**src/rtl/alu_arbiter.sv**
```systemverilog
//==============================================================================
// alu_arbiter: two-requester front end sharing one combinational ALU.
// Define ALU_ARB_ROUND_ROBIN_EN for round-robin grant (else fixed priority to 0).
// Revision: 1.0
//==============================================================================
`default_nettype none

module alu_arbiter #(
  parameter int WIDTH = 32
) (
  input  logic             clk,
  input  logic             reset,
  input  logic             req0_valid,
  input  logic             req1_valid,
  output logic             req0_ready,
  output logic             req1_ready,
  input  logic [WIDTH-1:0] req0_srca,
  input  logic [WIDTH-1:0] req0_srcb,
  input  logic [WIDTH-1:0] req1_srca,
  input  logic [WIDTH-1:0] req1_srcb,
  input  logic [2:0]       req0_op,
  input  logic [2:0]       req1_op,
  output logic             rsp0_valid,
  output logic             rsp1_valid,
  input  logic             rsp0_ready,
  input  logic             rsp1_ready,
  output logic [WIDTH-1:0] rsp0_result,
  output logic [WIDTH-1:0] rsp1_result,
  output logic             rsp0_zero,
  output logic             rsp1_zero,
  output logic [WIDTH-1:0] alu_srca,
  output logic [WIDTH-1:0] alu_srcb,
  output logic [2:0]       alu_alucontrol,
  input  logic [WIDTH-1:0] alu_aluout,
  input  logic             alu_zero
);

  localparam logic [1:0] IDLE = 2'd0;
  localparam logic [1:0] EXEC = 2'd1;
  localparam logic [1:0] RESP = 2'd2;

  logic [1:0]       r_state;
  logic [WIDTH-1:0] r_srca;
  logic [WIDTH-1:0] r_srcb;
  logic [2:0]       r_op;
  logic [WIDTH-1:0] r_result;
  logic             r_zero;
  logic             r_gid;

  logic             w_grant;
  logic             w_any_req;
  logic             w_idle;
  logic             w_accept;
  logic             w_rsp_take;

  assign w_any_req = req0_valid | req1_valid;
  assign w_idle    = (r_state == IDLE) & ~reset;

`ifdef ALU_ARB_ROUND_ROBIN_EN
  logic r_last;

  // On contention, hand the grant to whichever id did not win last time.
  always_comb begin
    if (req0_valid && req1_valid) w_grant = ~r_last;
    else                          w_grant = ~req0_valid;
  end

  always_ff @(posedge clk or posedge reset) begin
    if (reset)         r_last <= 1'b1;
    else if (w_accept) r_last <= w_grant;
  end
`else
  assign w_grant = ~req0_valid;
`endif

  assign req0_ready = w_idle & w_any_req & ~w_grant;
  assign req1_ready = w_idle & w_any_req &  w_grant;
  assign w_accept   = (req0_valid & req0_ready) | (req1_valid & req1_ready);
  assign w_rsp_take = r_gid ? rsp1_ready : rsp0_ready;

  always_ff @(posedge clk or posedge reset) begin
    if (reset) begin
      r_state  <= IDLE;
      r_srca   <= '0;
      r_srcb   <= '0;
      r_op     <= 3'd0;
      r_result <= '0;
      r_zero   <= 1'b0;
      r_gid    <= 1'b0;
    end else begin
      case (r_state)
        IDLE: begin
          if (w_accept) begin
            r_srca  <= w_grant ? req1_srca : req0_srca;
            r_srcb  <= w_grant ? req1_srcb : req0_srcb;
            r_op    <= w_grant ? req1_op   : req0_op;
            r_gid   <= w_grant;
            r_state <= EXEC;
          end
        end
        EXEC: begin
          r_result <= alu_aluout;
          r_zero   <= alu_zero;
          r_state  <= RESP;
        end
        RESP: begin
          if (w_rsp_take) r_state <= IDLE;
        end
        default: r_state <= IDLE;
      endcase
    end
  end

  assign alu_srca       = r_srca;
  assign alu_srcb       = r_srcb;
  assign alu_alucontrol = r_op;

  // Both responders share one result register; only the valid qualifies it.
  assign rsp0_valid  = ~reset & (r_state == RESP) & ~r_gid;
  assign rsp1_valid  = ~reset & (r_state == RESP) &  r_gid;
  assign rsp0_result = r_result;
  assign rsp1_result = r_result;
  assign rsp0_zero   = r_zero;
  assign rsp1_zero   = r_zero;

endmodule

`default_nettype wire

```
**config.mk**
```make
export PLATFORM = asap7
export DESIGN_NAME = alu_arbiter
export DESIGN_NICKNAME = d
export VERILOG_FILES = /design/src/rtl/alu_arbiter.sv
export SDC_FILE = /design/constraint.sdc
export NUM_CORES = 1
export LEC_CHECK = 0
export BUFFER_PORTS_ARGS = -buffer_cell BUFx2_ASAP7_75t_R
export CAP_MARGIN = 20
export CORE_ASPECT_RATIO = 0.6
export CORE_MARGIN = 1
export CORE_UTILIZATION = 35
export CORNER = TC
export DETAILED_ROUTE_END_ITERATION = 10
export GPL_TIMING_DRIVEN = 0
export SLEW_MARGIN = 20
export SYNTH_ARGS = -nofsm -noshare
export SYNTH_HDL_FRONTEND = slang
export SYNTH_SLANG_ARGS = --single-unit
```
**constraint.sdc**
```tcl
# times in ps, capacitances in fF
create_clock -name clk -period 620 [get_ports clk]
set_input_delay 31 -clock clk [delete_from_list [all_inputs] [get_ports clk]]
set_output_delay 31 -clock clk [all_outputs]
set_load 5 [all_outputs]
```
==> results of run 1 <==
-- metrics by stage --
stage / worst slack [ps] / hold WS (ps)
after floorplan: 285 / 42.4
after global placement: 183 / 58.9
after detailed placement: 331 / 59.0
after CTS: 269 / 0.00213
after global routing: 256 / 0.297
final: 274 / 5.75
-- cell families (layout without fill, tap and decap cells) --
group                  count (synthesis)  count (layout)  synth area share, %
AO/OA/AOI/OAI                        103             103                 17.7
flip-flops                           103             103                 51.6
other                                  1             103               0.0578
buffers and inverters                193             750                 15.1
AND/OR/NAND/NOR                      109             109                 15.5
-- cell usage in the layout (no fill, tap or decap) --
cell         netlist  routed
DFFASRHQNx1      103     103
OR4x1              1       1
AO221x1           67      67
BUFx10             0       1
AND5x1            67      67
NOR2x1             2       2
AND3x1             1       1
BUFx12f            1       1
TIEHIx1            1     103
AO21x1             2       2
AND4x1             1       1
AND5x2             1       1
INVx4              1       2
OR4x2              1       1
OR3x1             33      33
BUFx2             80     618
BUFx3              3       3
INVx2              1       1
BUFx8              0       4
AND2x2             2       2
INVx1            105     105
AOI21x1            1       1
BUFx4              0      10
OA21x2            33      33
BUFx16f            0       3
BUFx6f             2       2
-- critical path: cells and delay by family (launching register included) --
family                 cells  cell delay (ps)
buffers and inverters      3              114
flip-flops                 1               77
AND/OR/NAND/NOR            2               52
-- registers in the layout, summed over array words and instances, names as in the netlist --
| signal | flops |
|---|---|
| r_gid | 1 |
| rsp0_result | 32 |
| rsp0_zero | 1 |
| r_state | 2 |
| alu_srcb | 32 |
| alu_alucontrol | 3 |
| alu_srca | 32 |
-- per-layer routing --
metal	vias to the layer above	part of all wire (%)	track usage [%]
M1	3022	-	-
M5	0	7.8	5.61
M3	798	41	19.0
M4	216	15	5.35
M6	0	0	0
M7	-	0	0
M2	4244	36	26.7
-- what timing repair did --
item / CTS / global route
endpoints found under the hold margin: 89 / 33
hold buffers: 196 / 33
resized for setup: 0 / 0
-- cell usage after synthesis --
master / n / area [µm²]
INVx1: 105 / 4.59
DFFASRHQNx1: 103 / 39.0
BUFx2: 80 / 5.83
AND5x1: 67 / 7.81
AO221x1: 67 / 9.77
OA21x2: 33 / 3.37
OR3x1: 33 / 2.89
BUFx3: 3 / 0.262
AND2x2: 2 / 0.175
AO21x1: 2 / 0.175
BUFx6f: 2 / 0.292
NOR2x1: 2 / 0.175
AND3x1: 1 / 0.0875
AND4x1: 1 / 0.102
AND5x2: 1 / 0.292
AOI21x1: 1 / 0.117
BUFx12f: 1 / 0.262
INVx2: 1 / 0.0583
INVx4: 1 / 0.0875
OR4x1: 1 / 0.102
OR4x2: 1 / 0.117
TIEHIx1: 1 / 0.0437
-- power by group through the flow --
| stage | logic (mW) | registers (mW) | clock network, mW |
|---|---|---|---|
| after floorplan | 0.521 | 0.363 | 0 |
| after global placement | 0.731 | 0.365 | 0 |
| after detailed placement | 0.732 | 0.366 | 0 |
| after CTS | 0.792 | 0.360 | 0.123 |
| after global routing | 0.827 | 0.364 | 0.129 |
| final | 0.797 | 0.360 | 0.121 |
-- area by class of cell --
| class | count | area [µm²] |
|---|---|---|
| plain buffers | 86 | 6.68 |
| clock buffers | 15 | 1.90 |
| clock inverters | 1 | 0.0875 |
| fillers | 1162 | 85.1 |
| inverters | 107 | 4.74 |
| multi-input cells | 212 | 25.2 |
| flip-flops and latches | 103 | 39.0 |
| well taps | 82 | 2.39 |
| tie cells | 103 | 4.51 |
| repair buffers | 541 | 40.2 |
-- worst paths after layout --
| check | from | cells after the start | slack, ps | end |
|---|---|---|---|---|
| min | req0_srca[27] | 3 | 6 | alu_srca[27] |
| min in group asynchronous | reset | 3 | 15 | r_state[0] |
| max | r_state[0] | 5 | 274 | rsp0_valid |
| max reg2reg | r_state[1] | 7 | 352 | alu_srca[13] |
| min reg2reg | r_gid | 1 | 70 | r_gid |
| max in group asynchronous | reset | 5 | 506 | alu_srca[28] |
==> impl_metrics.toml, run 1 <==
[cells_and_area]
diodes = 0
utilization_pct = 59.4
drive_gt1_share_pct = 58.4
fin_nets = 1336
instances_no_fill = 1250
final_cell_area_um2 = 125
syn_to_final_growth_pct = 64.8

[floorplan]
die-area_um2 = 281
fp.coreArea_um2 = 210
start_util_pct = 36.1
die_h_um = 13.4
rows = 41
die_w_um = 21.0
ios = 310

[setup_path]
cp_max_fo = 10
cp_cell_sequence = "BUFx2 > BUFx2 > AND2x2 > AND3x1 > BUFx2"
slowest_stage = "DFFASRHQNx1"
worstPathArrival_ps = 315
end_kind = "primary output"
cp.required_ps = 589
cp_slowest_stage_delay_ps = 77
path_class = "register to primary output"
worst_path_most_repeated_cell = "BUFx2"
cp-start-kind = "register"

[pwr]
swShare_pct = 44.1
powerDensity_nw_per_um2 = 10200
p_int_mw = 0.714
clkPwrFrac_pct = 9.4
power.share.sequential_pct = 28.2
combinationalPowerShare_pct = 62.4
power.switching_mw = 0.563
power_mw = 1.28
p_leak_nw = 88.0
ir_drop_uv = 3230

[routing]
wl_m2_um = 969
via_per_inst = 6.62
wl_m3_um = 1110
wirelength_um = 2690
drt_iter0_drc = 291
wl_m4_um = 397
wl_per_cell_um = 2.15
ant_nets = 0
dr_total_vias = 8280
drt_first_pass_iters = 4
post-route-drc-count = 0

[worst_hold_path]
hp-class = "primary input to register"

[cts]
numCtsBuffers = 9
clkTransAtPathRegs_ps = 29
cts_setup_buffers = 0
numClockSinks = 103
cts_tree = "built"
cts-root-buf = "BUFx4"
cts_buffer_depth = 2
clkLatencyLatePin_ps = 68
cts_max_level = 3

[yosys]
netlist_area_um2 = 75.7
ys_types = 22
synth.yosys.seq_area_share_pct = 51.6
syn_inst = 509
ys_ff_latch = 103
yosys_warnings = 1
synth.avg_cell_area_um2 = 0.149

[placement]
hpwl_um = 1960
placed_cell_area_um2 = 106
place_inst = 1005
port_buffers = 309
place_congestion = 0.575

[grt]
grt_pass1_vias = 7625
grt_overflow = 0
grt_start_max_net_pins = 37
grtUsageTotal_pct = 11.3
grt_pass1_wl_um = 3980

[timing]
report.final.slew_viol_count = 0
rsz0062_at_grt = "no"
worst_pin_slew_ps = 79.3
post-route-min-period_ps = 346
slew_headroom_pct = 75.2
finClkSkew_ps = 4.31
finalSetupTns_ps = 0
setup_viol = 0
min_period_over_period_pct = 55.8
max_freq_ghz = 2.89
finalHoldViolCount = 0

[status]
run_status = "complete, no violations"

[run]
maxCapViolCount = 0
No activity file was read; power rests on OpenSTA's default activity.
==> inputs of run 2 (changes only) <==
--- a/config.mk
+++ b/config.mk
@@ -13,6 +13,7 @@
 export CORNER = TC
 export DETAILED_ROUTE_END_ITERATION = 10
 export GPL_TIMING_DRIVEN = 0
+export PLACE_DENSITY = 0.67
 export SLEW_MARGIN = 20
 export SYNTH_ARGS = -nofsm -noshare
 export SYNTH_HDL_FRONTEND = slang
==> constraint.sdc (replaced) <==
# times in ps, capacitances in fF
create_clock -name clk -period 280 [get_ports clk]
set_input_delay 14 -clock clk [delete_from_list [all_inputs] [get_ports clk]]
set_output_delay 14 -clock clk [all_outputs]
set_load 5 [all_outputs]
==> run 2 against run 1 <==
Net effect: sequential share of layout area decreased by 1.9 points; worst hold slack got worse by 3.0 ps; non-clock buffer count increased by 111; via count increased by 8.6%; critical path depth decreased by 1; sequential power increased by 120%; die area unchanged; global-route usage decreased by 0.40 points; routed wire length increased by 8.0%; largest cell class unchanged.
==> impl_metrics.toml, run 2 (same netlist as run 1, synthesis figures left out) <==
[worst_hold_path]
worstHoldStart = "req1_srca[22]"
hp-class = "primary input to register"
whs_path_depth = 4

[placement]
placed_cell_area_um2 = 106
place_congestion = 0.571
pre_cts_ws_ps = 12.8
port_buffers = 309
place_inst = 1004
hpwl_um = 1920

[timing]
report.final.slew_viol_count = 0
min_period_over_period_pct = 96.9
hold_ws_ps = 2.76
finalSetupTns_ps = 0
fin_ws_ps = 8.58
slew_headroom_pct = 61.6
finalHoldViolCount = 0
rsz0062_at_grt = "yes"
finClkSkew_ps = 4.61
post-route-min-period_ps = 271
worst_pin_slew_ps = 123
setup_viol = 0
max_freq_ghz = 3.68

[cts]
cts-root-buf = "BUFx4"
cts_tree = "built"
clkLatencyLatePin_ps = 68
clkTransAtPathRegs_ps = 30
numCtsBuffers = 9
numClockSinks = 103
cts_buffer_depth = 2
cts_max_level = 3

[floorplan]
rows = 41
die-area_um2 = 281
die_h_um = 13.4
start_util_pct = 36.1
die_w_um = 21.0
fp.coreArea_um2 = 210
ios = 310

[cells_and_area]
regArea_um2 = 39.0
drive_gt1_share_pct = 62.1
syn_to_final_growth_pct = 75.5
fill_cells = 1072
utilization_pct = 63.3
diodes = 0
instances_no_fill = 1360
layout.cells.most_common = "BUFx2"
fin_nets = 1447
final_cell_area_um2 = 133
multi_input_area_um2 = 25.2
final_cell_mix = "BUFx2 (722), INVx1 (104), DFFASRHQNx1 (103), TIEHIx1 (103)"

[setup_path]
crit_path_start = "r_state[0]"
r2r_start = "r_state[0]"
cp-start-kind = "register"
timing.rr.end = "alu_srca[30]"
worstPathArrival_ps = 257
r2r_cells = 5
cp_max_fo = 19
r2r_slack_ps = 10
path_class = "register to primary output"
cp.required_ps = 266
cp-endpoint = "rsp0_valid"
end_kind = "primary output"

[grt]
grt_pass1_wl_um = 3870
grt_pass1_vias = 7403
grtUsageTotal_pct = 10.9
grt_start_max_net_pins = 48
grt_overflow = 0

[routing]
drt_iter0_drc = 274
via_per_inst = 6.61
dr_total_vias = 8988
drt_first_pass_iters = 5
ant_nets = 0
wirelength_um = 2910
post-route-drc-count = 0
wl_per_cell_um = 2.14

[pwr]
ir_drop_uv = 7560
p_leak_nw = 96.0
powerDensity_nw_per_um2 = 21800
power_mw = 2.89

[status]
run_status = "complete, no violations"

[run]
maxCapViolCount = 0
run 2: changes by cell type in the layout (fill, tap and decap cells not counted):
cell | previous run | this run
BUFx5 | 0 | 1
INVx2 | 1 | 2
BUFx8 | 4 | 1
BUFx2 | 618 | 722
BUFx6f | 2 | 3
INVx1 | 105 | 104
BUFx16f | 3 | 1
BUFx4f | 0 | 2
BUFx24 | 0 | 1
BUFx10 | 1 | 3
BUFx4 | 10 | 9
BUFx3 | 3 | 8
run 2: report_power, final:
part           switching [mW]  leakage [nW]  internal [mW]
sequential             0.0677          18.1          0.732
combinational            1.06          75.5          0.764
clock                   0.143          2.40          0.120
total                    1.27          96.0           1.62
run 2: area by class of cell:
type                       instances  share of cell area, %
clock buffer                      14                   1.34
multi-input combinational        212                   19.0
timing repair buffer             654                   36.5
clock inverter                     1                 0.0659
buffer                            84                   5.00
sequential                       103                   29.4
inverter                         107                   3.58
tie                              103                   3.39
tap                               82                   1.80
run 2: repair_timing:
action,in CTS,in global routing
setup buffers,1,3
hold buffers,204,135
resized for setup,3,6
pin swaps,0,2
endpoints found under the setup margin,4,12
endpoints found under the hold margin,101,119
run 2: critical path, cell delays in order (launching register included):
cell         delay, ps
DFFASRHQNx1         65
BUFx5               38
AND2x2              28
AND3x1              25
BUFx2               29
run 2: per-layer routing:
layer	global-route usage (%)	wire length (µm)	part of all wire [%]	up-vias
M7	0	0	0	-
M6	0	0	0	0
M5	4.65	179	6.2	0
M4	5.74	441	15	174
M3	18.6	1280	44	885
M2	25.6	1000	34	4686
M1	-	-	-	3243
run 2: how the worst min path moves through the flow:
stage,endpoint,slack (ps)
after detailed placement,alu_srcb[21],42
after global placement,alu_srca[12],42
after global routing,alu_alucontrol[2],0.1
final,alu_srca[22],3
after floorplan,alu_alucontrol[0],25
after CTS,alu_alucontrol[0],-19
==> inputs of run 3 (changes only) <==
--- a/config.mk
+++ b/config.mk
@@ -5,7 +5,7 @@
 export SDC_FILE = /design/constraint.sdc
 export NUM_CORES = 1
 export LEC_CHECK = 0
-export BUFFER_PORTS_ARGS = -buffer_cell BUFx2_ASAP7_75t_R
+export BUFFER_PORTS_ARGS = -buffer_cell BUFx3_ASAP7_75t_R
 export CAP_MARGIN = 20
 export CORE_ASPECT_RATIO = 0.6
 export CORE_MARGIN = 1
@@ -14,6 +14,7 @@
 export DETAILED_ROUTE_END_ITERATION = 10
 export GPL_TIMING_DRIVEN = 0
 export PLACE_DENSITY = 0.67
+export REMOVE_ABC_BUFFERS = 1
 export SLEW_MARGIN = 20
 export SYNTH_ARGS = -nofsm -noshare
 export SYNTH_HDL_FRONTEND = slang
==> run 3 against run 2 <==
Net effect: the run now ends with setup timing unresolved; register-to-register slack worse by 7 ps; first-iteration DRC count up 26%; flip-flop and latch count unchanged; sequential power about the same; non-clock buffer count up 4; global-route usage about the same; total power up 0.19%; die area unchanged; sequential share of layout area down 1.3 points; clock-buffer cell count down 1; cell count up 0.59%; via count up 2.3%; critical path type is now primary input to register; highest routed layer unchanged.
==> impl_metrics.toml, run 3 (same netlist as run 1, synthesis figures left out) <==
[setup_path]
path_class = "primary input to register"
r2r_cells = 4
cp_max_fo = 70
worst-path-stages = 4
cp_slowest_stage_delay_ps = 102
worstPathArrival_ps = 329
worst_path_dominant_cell_family = "buffers and inverters"
cp_cell_sequence = "BUFx3 > INVx1 > AND5x2 > AO221x1"
timing.rr.end = "alu_srcb[24]"
critPathBufInv = 2
end_kind = "register"
r2r_slack_ps = 3
cp-start-kind = "primary input"
cp.required_ps = 328
r2r_start = "r_state[1]"
slowest_stage = "AND5x2"

[grt]
grtUsageTotal_pct = 10.9
grt_overflow = 0
grt_pass1_wl_um = 3870
grt_pass1_vias = 7294
grt_start_max_net_pins = 71

[routing]
drt_first_pass_iters = 4
wl_per_cell_um = 2.20
drt_iter0_drc = 346
ant_nets = 0
via_per_inst = 6.72
wirelength_um = 3010
dr_total_vias = 9195
wl_m4_um = 542
wl_m2_um = 894
post-route-drc-count = 0
wl_m3_um = 1400

[timing]
post-route-min-period_ps = 281
finClkSkew_ps = 4.25
finalSetupTns_ps = -0.766
fin_ws_ps = -0.675
report.final.slew_viol_count = 0
worst_pin_slew_ps = 194
max_freq_ghz = 3.56
setup_viol = 3
slew_headroom_pct = 39.2
hold_ws_ps = 2.94
finalHoldViolCount = 0
min_period_over_period_pct = 100

[floorplan]
die_w_um = 21.0
rows = 41
start_util_pct = 36.1
die-area_um2 = 281
ios = 310
fp.coreArea_um2 = 210
die_h_um = 13.4

[placement]
hpwl_um = 1640
pre_cts_ws_ps = -95.5
place_congestion = 0.561
placed_cell_area_um2 = 106
place_inst = 932
port_buffers = 309

[cells_and_area]
final_cell_mix = "BUFx2 (405), BUFx3 (322), INVx1 (104)"
layout.cells.most_common = "BUFx2"
fin_nets = 1455
diodes = 0
drive_gt1_share_pct = 62.3
instances_no_fill = 1368
final_cell_area_um2 = 139
syn_to_final_growth_pct = 83.8
utilization_pct = 66.3

[cts]
numCtsBuffers = 9
clkTransAtPathRegs_ps = 29
cts_max_level = 3
cts-root-buf = "BUFx4"
cts_tree = "built"
numClockSinks = 103
clkLatencyLatePin_ps = 67
cts_buffer_depth = 2

[run]
maxCapViolCount = 0

[worst_hold_path]
hp-class = "primary input to register"
whs_path_depth = 4
worst_hold_path.endpoint = "rsp0_result[9]"
worstHoldStart = "alu_aluout[9]"

[pwr]
ir_drop_uv = 6890
powerDensity_nw_per_um2 = 20800
p_leak_nw = 109
power_mw = 2.90

[status]
violations = "setup timing"
run_status = "finished, violations left"
[run 3: power breakdown]
part           switching, mW  internal [mW]  leakage (nW)
combinational           1.06          0.800          88.6
clock                  0.143         0.0958          1.96
sequential            0.0651          0.732          18.1
total                   1.27           1.63           109
[run 3: cell type report]
cell class / count / area, µm²
fillers: 939 / 70.8
repair buffers: 742 / 60.6
flip-flops and latches: 103 / 39.0
multi-input cells: 215 / 25.9
inverters: 107 / 4.90
tie cells: 103 / 4.51
well taps: 82 / 2.39
clock buffers: 13 / 1.44
clock inverters: 2 / 0.175
repair inverters: 1 / 0.0875
[run 3: timing repair]
item	4_1_cts	5_1_grt
hold endpoints to repair	123	76
hold buffers	192	211
setup endpoints to repair	107	54
cloned	4	0
pin swaps	3	6
setup buffers	8	7
resized for setup	11	3
[run 3: per-layer routing]
| metal | up-vias | track usage, % | part of all wire (%) |
|---|---|---|---|
| M1 | 3270 | - | - |
| M2 | 4665 | 24.3 | 30 |
| M3 | 1062 | 18.5 | 46 |
| M4 | 198 | 7.17 | 18 |
| M5 | 0 | 4.80 | 6.0 |
| M6 | 0 | 0 | 0 |
| M7 | - | 0 | 0 |
[run 3: tightest hold or removal path: stages]
cell and delay, ps:
BUFx2 15, BUFx3 16, OR3x1 27, OA21x2 17
[run 3: how the worst max path moves through the flow]
stage	from	to	slack, ps
global placement	r_state[0]	alu_srcb[24]	-362
CTS	r_state[1]	req1_ready	-2
global route	r_state[1]	alu_srcb[3]	-6
floorplan	r_state[0]	alu_alucontrol[0]	-223
detailed placement	r_state[0]	alu_srca[27]	-96
finish	req0_valid	alu_srcb[24]	-0.7
